<file path="config.mk">
export PLATFORM = ihp-sg13g2
export DESIGN_NAME = uart_tx_fifo_ctrl
export DESIGN_NICKNAME = d
export VERILOG_FILES = /design/src/rtl/uart_tx_fifo_ctrl.sv
export SDC_FILE = /design/constraint.sdc
export NUM_CORES = 1
export LEC_CHECK = 0
export CORE_MARGIN = 20
export CORE_UTILIZATION = 27
export DETAILED_ROUTE_END_ITERATION = 8
export DONT_BUFFER_PORTS = 1
export PLACE_DENSITY = 0.5
export REMOVE_ABC_BUFFERS = 1
export SYNTH_ARGS = -nofsm -noshare
export SYNTH_HDL_FRONTEND = slang
export SYNTH_SLANG_ARGS = --single-unit
</file>
<file path="constraint.sdc">
create_clock -name clk -period 1 [get_ports clk]
set_input_delay 0 -clock clk [delete_from_list [all_inputs] [get_ports clk]]
set_output_delay 0 -clock clk [all_outputs]
set_load 0.02 [all_outputs]
</file>
<file path="src/rtl/uart_tx_fifo_ctrl.sv">
// Transmit FIFO and byte launcher feeding a UART transmitter.
// Host bytes are buffered in a synchronous FIFO. One byte at a time is popped
// onto tx_din, launched with a single-cycle tx_start, and the block then waits
// for tx_done before it launches the next byte.
module uart_tx_fifo_ctrl #(
  parameter int DATA_WIDTH = 8,
  parameter int DEPTH      = 16
) (
  input  logic                     clk,
  input  logic                     rst,
  input  logic                     wr_en,
  input  logic [DATA_WIDTH-1:0]    wr_data,
  output logic                     full,
  output logic                     empty,
  output logic [$clog2(DEPTH):0]   count,
  output logic                     overflow,
  output logic [DATA_WIDTH-1:0]    tx_din,
  output logic                     tx_start,
  input  logic                     tx_done,
  output logic                     busy
);

  localparam int AW = $clog2(DEPTH);
  localparam int CW = AW + 1;

  typedef enum logic [1:0] {
    IDLE,
    START,
    WAIT_DONE
  } state_t;

  state_t                r_state;
  state_t                w_state_nxt;

  logic [DATA_WIDTH-1:0] r_mem [DEPTH];
  logic [AW-1:0]         r_wr_ptr;
  logic [AW-1:0]         r_rd_ptr;
  logic [CW-1:0]         r_count;
  logic                  r_full;
  logic                  r_empty;
  logic                  r_overflow;
  logic [DATA_WIDTH-1:0] r_tx_din;
  logic                  r_tx_start;
  logic                  r_busy;

  logic                  w_wr_accept;
  logic                  w_pop;
  logic [CW-1:0]         w_count_nxt;

  // A full FIFO rejects writes even when a pop happens in the same cycle.
  assign w_wr_accept = wr_en && !r_full;

  // Next-state decode; the pop happens only on the IDLE-to-START transition.
  always_comb begin
    w_state_nxt = r_state;
    w_pop       = 1'b0;
    case (r_state)
      IDLE: begin
        if (!r_empty) begin
          w_pop       = 1'b1;
          w_state_nxt = START;
        end
      end
      START:     w_state_nxt = WAIT_DONE;
      WAIT_DONE: if (tx_done) w_state_nxt = IDLE;
      default:   w_state_nxt = IDLE;
    endcase
  end

  // Occupancy after this edge: a simultaneous accepted write and pop cancel out.
  always_comb begin
    w_count_nxt = r_count;
    if (w_wr_accept && !w_pop)
      w_count_nxt = r_count + CW'(1);
    else if (!w_wr_accept && w_pop)
      w_count_nxt = r_count - CW'(1);
  end

  // State register.
  always_ff @(posedge clk) begin
    if (rst) r_state <= IDLE;
    else     r_state <= w_state_nxt;
  end

  // Storage array; contents need no reset since pointers define validity.
  always_ff @(posedge clk) begin
    if (!rst && w_wr_accept)
      r_mem[r_wr_ptr] <= wr_data;
  end

  // Pointers, occupancy flags and the overflow pulse.
  always_ff @(posedge clk) begin
    if (rst) begin
      r_wr_ptr   <= '0;
      r_rd_ptr   <= '0;
      r_count    <= '0;
      r_full     <= 1'b0;
      r_empty    <= 1'b1;
      r_overflow <= 1'b0;
    end else begin
      if (w_wr_accept) r_wr_ptr <= r_wr_ptr + AW'(1);
      if (w_pop)       r_rd_ptr <= r_rd_ptr + AW'(1);
      r_count    <= w_count_nxt;
      r_full     <= (w_count_nxt == CW'(DEPTH));
      r_empty    <= (w_count_nxt == '0);
      r_overflow <= wr_en && r_full;
    end
  end

  // Launch outputs: tx_din holds from one pop to the next, tx_start marks START.
  always_ff @(posedge clk) begin
    if (rst) begin
      r_tx_din   <= '0;
      r_tx_start <= 1'b0;
      r_busy     <= 1'b0;
    end else begin
      r_tx_start <= w_pop;
      if (w_pop) begin
        r_tx_din <= r_mem[r_rd_ptr];
        r_busy   <= 1'b1;
      end else if (r_state == WAIT_DONE && tx_done) begin
        r_busy   <= 1'b0;
      end
    end
  end

  assign full     = r_full;
  assign empty    = r_empty;
  assign count    = r_count;
  assign overflow = r_overflow;
  assign tx_din   = r_tx_din;
  assign tx_start = r_tx_start;
  assign busy     = r_busy;

endmodule

</file>
==> impl_results.md, run 1 <==
- RSZ-0062 raised after global routing: true
- Core box area: 47500 um^2
- PortBufs: 0
- Achievable Freq: 0.895 GHz
- Max_slew headroom: roughly nine tenths
- Largest stage delay, worst path: between 0.15 and 0.2 ns
- Total negative slack: -7.02 ns
- RD Place Congestion: approximately 0.47
- CTS tree: built
- Total power: roughly 0.02 W
- Critical Path RT: 1.25 ns
- Post-Syn Area: roughly 13000 um^2
- # rows: between 50 and 60
- Synthesis-stage register bit count: 156
- HPWL after detailed placement: between 15 and 20 mm
- Hold Path Stages: 1
- Syn. warnings: 1
- Cts hold-fix bufs: 8
- Grt total ovfl: 0
- Die Span Y: 261 um
- Status: finished, violations left
- Failing checks: hold timing, fanout limit, setup timing
- Die X: between 200 and 300 um
- Post-Syn Instances: a little over 500
- Distinct cells, synth: 30
- R2R Setup Slk: -0.12 ns
- Stages on the worst setup path: 7
- 1st-pass router iterations: 4
- Max-fanout violation count: 1
- Via density: around 5.7
- Starting Density: 27.8%
- Clock Latency Late Sink: about 0.37 ns
- First-pass GRT wire length: around 37 mm
- Commonest non-fill, non-tap cell in the layout: tiehi
- Most frequent cells in the layout: tiehi, dfrbpq_1, mux2_1
- Num Clock Sinks: around 160
- CP startpoint: full
- Nets: between 700 and 800
- Hold WS: -0.314 ns
- Hold WC Path Type: input port to flop
- Fillers: approximately 2900
- Slowest-stage cell, CP: dfrbpq_2
- Total CTS buffers: 49
- CP top delay family: buffers and inverters
- Reg2reg start: full
- Largest net degree at the start of global routing: 31
- Final Hold Fails: 74
- Final ANT Viol Nets: 0
- WL/cell: approximately 32 um
- Area leader, netlist: dfrbpq_1
- GRT Overall Usage: under 10%
- Post-synth top area share: approximately three fifths
- Tapcell Cnt: 0
- Pwr/cell area: 1180 nW/um^2
- Vias: roughly 4400
- Drc violations: 0
- Min cycle time layout: ~1.1 ns
- Placed Cells: between 600 and 700
- Worst path cell trace: nand2b_2, buf_2, nor4_2, buf_2, nand2_1, buf_8, mux2_1
- Slew @ Worst Pin: roughly 0.21 ns
- Antenna diodes: 0
- Syn avg cell area: roughly 26 um^2
- Max IR drop VDD: roughly 26 mV
- Crit path capture: r_mem[4][2]
- Area contributors post-synth: dfrbpq_1, mux2_1, mux4_1
- CP Class: flop to flop
- CP bufs+invs: 3
- I/O pin count: 30
- H-tree levels: 5
- Initial DRC count: approximately 130
- Lkg Pwr: around 2000 nW
- CP Capture Type: flop
- Initial antenna violation count: 0
- Vias in the first global route: around 4900
- Post-synthesis sequential area ratio: between 50 and 60%
- Clk buf depth: 3
- Worst-path fanout max: 8
- Startpoint Class: flop
- CP arrival: 1.37 ns
- Worst Clk Skew: between 0.003 and 0.004 ns
- Dpl ws: -0.266 ns
- Synth Flop Type: dfrbpq_1
- Final period utilization: 112%
- Die area: 68100 um^2
- Final worst slack: -0.117 ns
- Final wirelength: around 25 mm
- Crit Reg-Reg Endpoint: r_mem[4][2]
- Share of layout cells above drive strength 1: between 15 and 20%
- Setup-failing EPs final: between 100 and 150
- CTS Root Cell: buf_8
- Final Slew Violations: 0
- Finished Layout Cells: approximately 770
- Area grow syn2layout: 31.2%
- CTS clk-pin slew, worst paths: roughly 0.03 ns
- Max-cap violations: 0
- R2r worst-path depth: 7
- CP dominant cell by count: buf_2
Yosys cell counts, drive strengths merged, types with 3 or more instances:
cell type,count
and3,4
inv,7
nor2b,7
a21oi,14
nand4,6
nor3,3
nor4,4
nand2b,3
xor2,5
nor2,21
dfrbpq,156
nand3,9
mux4,40
nand2,26
xnor2,5
mux2,130
buf,55
kinds of logic (layout without fill, tap and decap cells):
logic type	after synthesis	in the layout	synth area share (%)
buffers and inverters	62	173	3.90
and+or+nand+nor	89	89	6.05
xor gates and xnor gates	10	10	1.10
muxes	170	170	29.5
DFF	156	156	58.0
AOI/OAI and AO/OA	19	19	1.42
other	1	156	0.0551
where the power goes:
group	switching, W	internal, W
clock network	0.00213	0.00475
registers	0.000453	0.00969
logic	0.00131	0.00200
total	0.00389	0.0164
routing by layer:
metal	part of all wire [%]	global-route usage, %	wire, um	vias to the layer above
Metal5	0	0	0	-
Metal4	0.59	0	148	0
Metal3	47	8.18	11600	31
Metal2	53	11.4	13200	2037
Metal1	-	-	-	2374
worst reg2reg max path: stages (launching register included):
cell      delay [ns]
dfrbpq_2        0.19
nand2b_2        0.12
buf_2           0.09
nor4_2          0.12
buf_2           0.14
nand2_1         0.09
buf_8           0.12
mux2_1          0.14
worst min-delay path by stage:
| stage | from | end |
|---|---|---|
| floorplan | rst | busy |
| global placement | rst | tx_din[0] |
| detailed placement | rst | tx_din[4] |
| CTS | rst | tx_din[4] |
| global route | rst | tx_din[1] |
| finish | rst | tx_din[1] |
repair_timing:
| item | CTS | global route |
|---|---|---|
| hold endpoints to repair | 156 | 74 |
| pin swaps | 20 | 18 |
| setup buffers | 9 | 10 |
| resized for setup | 37 | 41 |
| endpoints found under the setup margin | 146 | 145 |
area by class of cell:
class,count,area [um^2],area share [%]
tie cells,156,1130,6.55
inverters,7,39.9,0.231
flip-flops and latches,156,7650,44.3
clock buffers,49,1500,8.70
repair buffers,113,1770,10.3
clock inverters,4,21.8,0.126
multi-input cells,288,5160,29.9
through the flow:
| step | util, % | area [um^2] | hold slack, ns |
|---|---|---|---|
| after floorplan | - | 13800 | 0.0527 |
| after CTS | 35.7 | 16900 | -0.316 |
| after global placement | 31.5 | 14900 | 0.0678 |
| after detailed placement | 31.5 | 14900 | 0.0760 |
| after global routing | 36.4 | 17300 | -0.334 |
| final | 36.4 | 17300 | -0.314 |
sequential cells by signal, summed over array words and instances, names as in the netlist:
register,cells
tx_din,8
busy,1
count,5
r_wr_ptr,4
full,1
tx_start,1
empty,1
r_state,2
overflow,1
r_mem,128
r_rd_ptr,4
Power figures use the tool's default switching activity.
==> inputs of run 2 (changes only) <==
--- a/config.mk
+++ b/config.mk
@@ -7,2 +7,3 @@
 export LEC_CHECK = 0
+export CAP_MARGIN = 20
 export CORE_MARGIN = 20
@@ -11,3 +12,3 @@
 export DONT_BUFFER_PORTS = 1
-export PLACE_DENSITY = 0.5
+export PLACE_DENSITY = 0.48
 export REMOVE_ABC_BUFFERS = 1
==> constraint.sdc (replaced) <==
create_clock -name clk -period 1.35 [get_ports clk]
set_input_delay 0 -clock clk [delete_from_list [all_inputs] [get_ports clk]]
set_output_delay 0 -clock clk [all_outputs]
set_load 0.1 [all_outputs]
==> run 2 against run 1 <==
Effect of this change:
- the flow finishes with violations (fanout limit)
- routed wire length down 0.10%
- clock power down 26%
- sequential cell count unchanged
- die area unchanged
- core utilization down 1.7 points
- sequential share of layout area up 2.2 points
==> impl_results.md, run 2 (synthesis results as in run 1) <==
- NetSw: 0.00325 W (-16%)
- Startpoint Class: flop
- Most frequent cells in the layout: tiehi, dfrbpq_1, mux2_1
- Initial DRC count: 157 (+17%)
- Total CTS buffers: 49 (unchanged)
- Slew @ Worst Pin: 0.438 ns (+0.223 ns)
- Area grow syn2layout: 25.0%
- Final wirelength: 24.9 mm (-0.10%)
- Max-fanout violation count: 1 (unchanged)
- Setup-failing EPs final: 0 (-100%)
- Logic pwr share: 17.4% (+1.1 points)
- Hold WS: 0.0562 ns (+0.370 ns)
- CP arrival: 1.47 ns (+0.10 ns)
- Die Span Y: 261 um (unchanged)
- H-tree levels: 5 (unchanged)
- RD Place Congestion: 0.478 (+1.1%)
- Antenna diodes: 0 (unchanged)
- # rows: 57 (unchanged)
- First-pass GRT wire length: 36.9 mm (-0.35%)
- Final worst slack: 0.129 ns (+0.246 ns)
- Via density: 5.72 (-0.39%)
- Max IR drop VDD: 21.6 mV (-16%)
- Int Power: 0.0120 W (-27%)
- Achievable Freq: 0.819 GHz (-8.5%)
- Vias in the first global route: 4957 (+0.51%)
- Initial antenna violation count: 0 (unchanged)
- CTS clk-pin slew, worst paths: 0.03 ns (about the same)
- Max_slew headroom: 82.5% (-8.9 points)
- Post-layout instance area: 16500 um^2 (-4.8%)
- CP Class: flop to flop
- Core box area: 47500 um^2 (unchanged)
- Critical Path RT: 1.60 ns (+0.35 ns)
- Dpl ws: -0.00156 ns (+0.264 ns)
- Nets: 775 (-1.0%)
- Clock Latency Late Sink: 0.37 ns (about the same)
- Status: finished, violations left
- Share of layout cells above drive strength 1: 11.5% (-7.8 points)
- Largest Register: r_mem
- CTS Root Cell: buf_8
- Drc violations: 0 (unchanged)
- CTS tree: built
- Flop pwr share: 49.2% (-0.7 points)
- Num Clock Sinks: 156 (unchanged)
- Pwr/cell area: 924 nW/um^2 (-21%)
- Fillers: 2942 (+2.1%)
- Fraction of power consumed by the clock network: 33.4% (-0.4 points)
- RSZ-0062 raised after global routing: false
- Failing checks: fanout limit
- Final period utilization: 90.5% (-21 points)
- Final Hold Fails: 0 (-100%)
- Largest net degree at the start of global routing: 22 (-29%)
- Starting Density: 27.8% (unchanged)
- Net Sw Frac: 21.4% (+2.2 points)
- WL/cell: 32.6 um (+0.94%)
- CP Capture Type: flop
- Placed inst area: 14400 um^2 (-3.6%)
- Max-cap violations: 0 (unchanged)
- Grt total ovfl: 0 (unchanged)
- Clk buf depth: 3 (unchanged)
- Die area: 68100 um^2 (unchanged)
- Fin util: 34.7% (-1.7 points)
- Commonest non-fill, non-tap cell in the layout: tiehi
- Lkg Pwr: 2040 nW (+1.3%)
- Hold WC Path Type: input port to flop
- HPWL after detailed placement: 16.7 mm (-3.5%)
- Final Slew Violations: 0 (unchanged)
- Vias: 4379 (-1.4%)
- Worst Clk Skew: 0.00709 ns (+0.00342 ns)
- PortBufs: 0 (unchanged)
- Final ANT Viol Nets: 0 (unchanged)
- 1st-pass router iterations: 4 (unchanged)
- Die X: 261 um (unchanged)
- GRT Overall Usage: 4.82% (+0.011 points)
- Worst-path fanout max: 8 (unchanged)
- Tapcell Cnt: 0 (unchanged)
- I/O pin count: 30 (unchanged)
- Total negative slack: 0 ns (+7.02 ns)
- Max reg flops: 128 (unchanged)
- Min cycle time layout: 1.22 ns (+0.104 ns)
run 2: metrics by stage:
stage	std cells	power, W
2_1_floorplan	607	0.00952
3_3_place_gp	668	0.0100
3_5_place_dp	668	0.0101
4_1_cts	742	0.0153
5_1_grt	765	0.0157
6_report	765	0.0152
run 2: critical path, stage by stage (launching register included):
cell and delay (ns):
dfrbpq_1 0.20, nor2b_2 0.12, buf_2 0.17, and2_1 0.12
xnor2_1 0.09, nor2_1 0.04, dlygate4sd3_1 0.37
run 2: final cells by class:
class	count	area (um^2)	area share [%]
Timing Repair Buffer	105	1100	6.70
Tie cell	156	1130	6.88
Inverter	7	38.1	0.231
Clock buffer	49	1500	9.13
Sequential cell	156	7650	46.4
Clock inverter	4	21.8	0.132
Multi-Input combinational cell	288	5020	30.5
run 2: final timing paths:
path	from	endpoint	slack, ns	cells past startpoint
min	rst	r_state[1]	0.06	2
min reg2reg	tx_din[5]	tx_din[5]	0.29	2
max	full	r_wr_ptr[1]	0.13	6
max reg2reg	full	r_wr_ptr[1]	0.13	6
run 2: power by group through the flow:
| stage | sequential (W) | clock (W) | combinational, W |
|---|---|---|---|
| floorplan | 0.00810 | 0 | 0.00142 |
| global placement | 0.00753 | 0 | 0.00250 |
| detailed placement | 0.00755 | 0 | 0.00252 |
| CTS | 0.00750 | 0.00514 | 0.00265 |
| global route | 0.00755 | 0.00535 | 0.00285 |
| finish | 0.00749 | 0.00508 | 0.00265 |
run 2: per-layer routing:
metal	vias up	GRT usage, %	wire (um)
Metal1	2342	-	-
Metal2	2011	11.2	12900
Metal3	22	8.40	12000
Metal4	4	0	58
Metal5	-	0	4
run 2: what timing repair did:
item                                    4_1_cts  5_1_grt
gates resized for setup                       2        6
endpoints found under the hold margin       156        1
pin swaps                                     0        3
setup buffers                                 0        3
endpoints found under the setup margin        7       67
hold buffers                                 21        1
==> inputs of run 3 (changes only) <==
- CORE_UTILIZATION: 27 -> 40
- PLACE_DENSITY: 0.48 -> 0.63
- clock period: 1.35 -> 1.2 ns (I/O delays scaled with it)
==> run 3 against run 2 <==
Effect of this change:
- the run still ends with fanout limit unresolved
- clock power increased by 12%
- sequential power increased by 12%
- die area decreased by 28%
- non-clock buffer count increased by 1
- critical path depth unchanged
- hold slack got worse by 0.032 ns
- clock-buffer cell count unchanged
- worst setup slack got worse by 0.088 ns
- fmax increased by 5.4%
==> impl_results.md, run 3 (synthesis results as in run 1) <==
- Worst path cell trace: nand2b_2, nor4_2, nand3_1, buf_1, buf_1, mux2_1
- 1st-pass router iterations: 4 (unchanged)
- Final Slew Violations: 0 (unchanged)
- Fin util: 51.8% (+17 points)
- Total CTS buffers: 49 (unchanged)
- Int Power: 0.0135 W (+12%)
- Core box area: 32100 um^2 (-32%)
- Initial antenna violation count: 0 (unchanged)
- CTS Root Cell: buf_8
- Vias in the first global route: 4826 (-2.6%)
- Fraction of power consumed by the clock network: 33.4% (about the same)
- Placed Cells: 673 (+0.75%)
- WL/cell: 29.9 um (-8.2%)
- Final period utilization: 96.6% (+6.1 points)
- Total power: 0.0171 W (+12%)
- Lkg Pwr: 1090 nW (-47%)
- Most frequent cells in the layout: tiehi, dfrbpq_1, mux2_1
- Final ANT Viol Nets: 0 (unchanged)
- Final wirelength: 22.9 mm (-8.1%)
- Die X: 221 um (-15%)
- Failing checks: fanout limit
- CTS tree: built
- Flop pwr share: 49.1% (about the same)
- Nets: 776 (+0.13%)
- Final Hold Fails: 0 (unchanged)
- HPWL after detailed placement: 15.7 mm (-6.2%)
- Worst Clk Skew: 0.0120 ns (+0.00489 ns)
- Vias: 4392 (+0.30%)
- Max-fanout violation count: 1 (unchanged)
- Pwr/cell area: 1030 nW/um^2 (+11%)
- Via density: 5.73 (+0.17%)
- Largest stage delay, worst path: 0.19 ns (-0.18 ns)
- PortBufs: 0 (unchanged)
- Logic pwr share: 17.5% (about the same)
- CP top delay family: simple AND/OR/NAND/NOR gates
- Die Span Y: 221 um (-15%)
- Tapcell Cnt: 0 (unchanged)
- Slowest-stage cell, CP: dfrbpq_1
- Clock Latency Late Sink: 0.37 ns (about the same)
- I/O pin count: 30 (unchanged)
- Max IR drop VDD: 7.42 mV (-66%)
- Finished Layout Cells: 766 (+0.13%)
- Max-cap violations: 0 (unchanged)
- Achievable Freq: 0.863 GHz (+5.4%)
- CP dominant cell by count: buf_1
- CTS clk-pin slew, worst paths: 0.02 ns (about the same)
- Share of layout cells above drive strength 1: 12.0% (+0.51 points)
- RSZ-0062 raised after global routing: true
- Slew @ Worst Pin: 0.432 ns (-0.00635 ns)
- Antenna diodes: 0 (unchanged)
- GRT Overall Usage: 6.28% (+1.5 points)
- CP Class: flop to flop
- Total negative slack: 0 ns (unchanged)
- Starting Density: 41.0% (+13 points)
- Clk buf depth: 3 (unchanged)
- Commonest non-fill, non-tap cell in the layout: tiehi
- Drc violations: 0 (unchanged)
- First-pass GRT wire length: 34.5 mm (-6.7%)
- Critical Path RT: 1.46 ns (-0.14 ns)
- Grt total ovfl: 0 (unchanged)
- Num Clock Sinks: 156 (unchanged)
- Max reg flops: 128 (unchanged)
- CP Capture Type: flop
- CP arrival: 1.42 ns (-0.05 ns)
- Largest net degree at the start of global routing: 27 (+23%)
- Net Sw Frac: 21.2% (-0.17 points)
- RD Place Congestion: 0.461 (-3.6%)
- Setup-failing EPs final: 0 (unchanged)
- Min cycle time layout: 1.16 ns (-0.0624 ns)
- Area grow syn2layout: 26.4%
- H-tree levels: 5 (unchanged)
- Max_slew headroom: 82.8% (+0.25 points)
- Initial DRC count: 150 (-4.5%)
- Status: finished, violations left
- Worst-path fanout max: 4 (-4)
- NetSw: 0.00362 W (+11%)
- Die area: 49100 um^2 (-28%)
- Hold WC Path Type: input port to flop
- CP bufs+invs: 2 (unchanged)
- # rows: 47 (-18%)
- Startpoint Class: flop
- Largest Register: r_mem
run 3: changes by cell type in the layout (fill, tap and decap cells not counted):
cell	delta
buf_16	+2
dfrbpq_1	+1
nand2_1	-2
buf_1	+6
nand2_2	+2
buf_4	-3
dfrbpq_2	-1
dlygate4sd3_1	-8
buf_2	-9
buf_8	+13
run 3: path summary, 6_finish.rpt:
check / end / startpoint / slack, ns / depth (start not counted)
hold reg to reg: tx_din[0] / tx_din[0] / 0.29 / 2
setup reg to reg: r_mem[12][3] / full / 0.04 / 6
setup / recovery: r_mem[12][3] / full / 0.04 / 6
hold / removal: r_mem[14][3] / rst / 0.02 / 4
run 3: layout make-up:
| cell class | instances | area (um^2) |
|---|---|---|
| clock inverters | 4 | 21.8 |
| clock buffers | 49 | 1500 |
| fillers | 1680 | 15500 |
| flip-flops and latches | 156 | 7640 |
| inverters | 7 | 38.1 |
| multi-input cells | 288 | 5030 |
| tie cells | 156 | 1130 |
| repair buffers | 106 | 1290 |
run 3: tightest hold or removal path: stages:
cell and delay, ns:
nor4_2 0.03, nand3_1 0.06, buf_1 0.13, mux2_1 0.12
run 3: repair_timing:
item,in CTS,in global routing
setup buffers,0,5
hold buffers,14,0
endpoints found under the setup margin,0,105
gates resized for setup,0,16
hold endpoints to repair,156,0
run 3: stage by stage:
stage / worst slack, ns / area (um^2) / hold WS (ns)
floorplan: -0.713 / 13800 / 0.0527
global placement: 0.0348 / 14600 / 0.0707
detailed placement: 0.0236 / 14600 / 0.0701
CTS: 0.00223 / 16400 / 0.00557
global route: -0.0569 / 16700 / 0.00982
finish: 0.0412 / 16700 / 0.0245
run 3: power groups by stage:
stage	combinational [W]	clock [W]	sequential, W
3_3_place_gp	0.00287	0	0.00841
3_5_place_dp	0.00289	0	0.00844
6_report	0.00300	0.00570	0.00838
4_1_cts	0.00298	0.00576	0.00838
2_1_floorplan	0.00160	0	0.00911
5_1_grt	0.00320	0.00602	0.00844
run 3: routing by layer:
metal	wire length, um	track usage [%]	vias up
Metal2	12500	15.4	2005
Metal3	10200	10.2	29
Metal5	0	0	-
Metal4	201	0	0
Metal1	-	-	2358
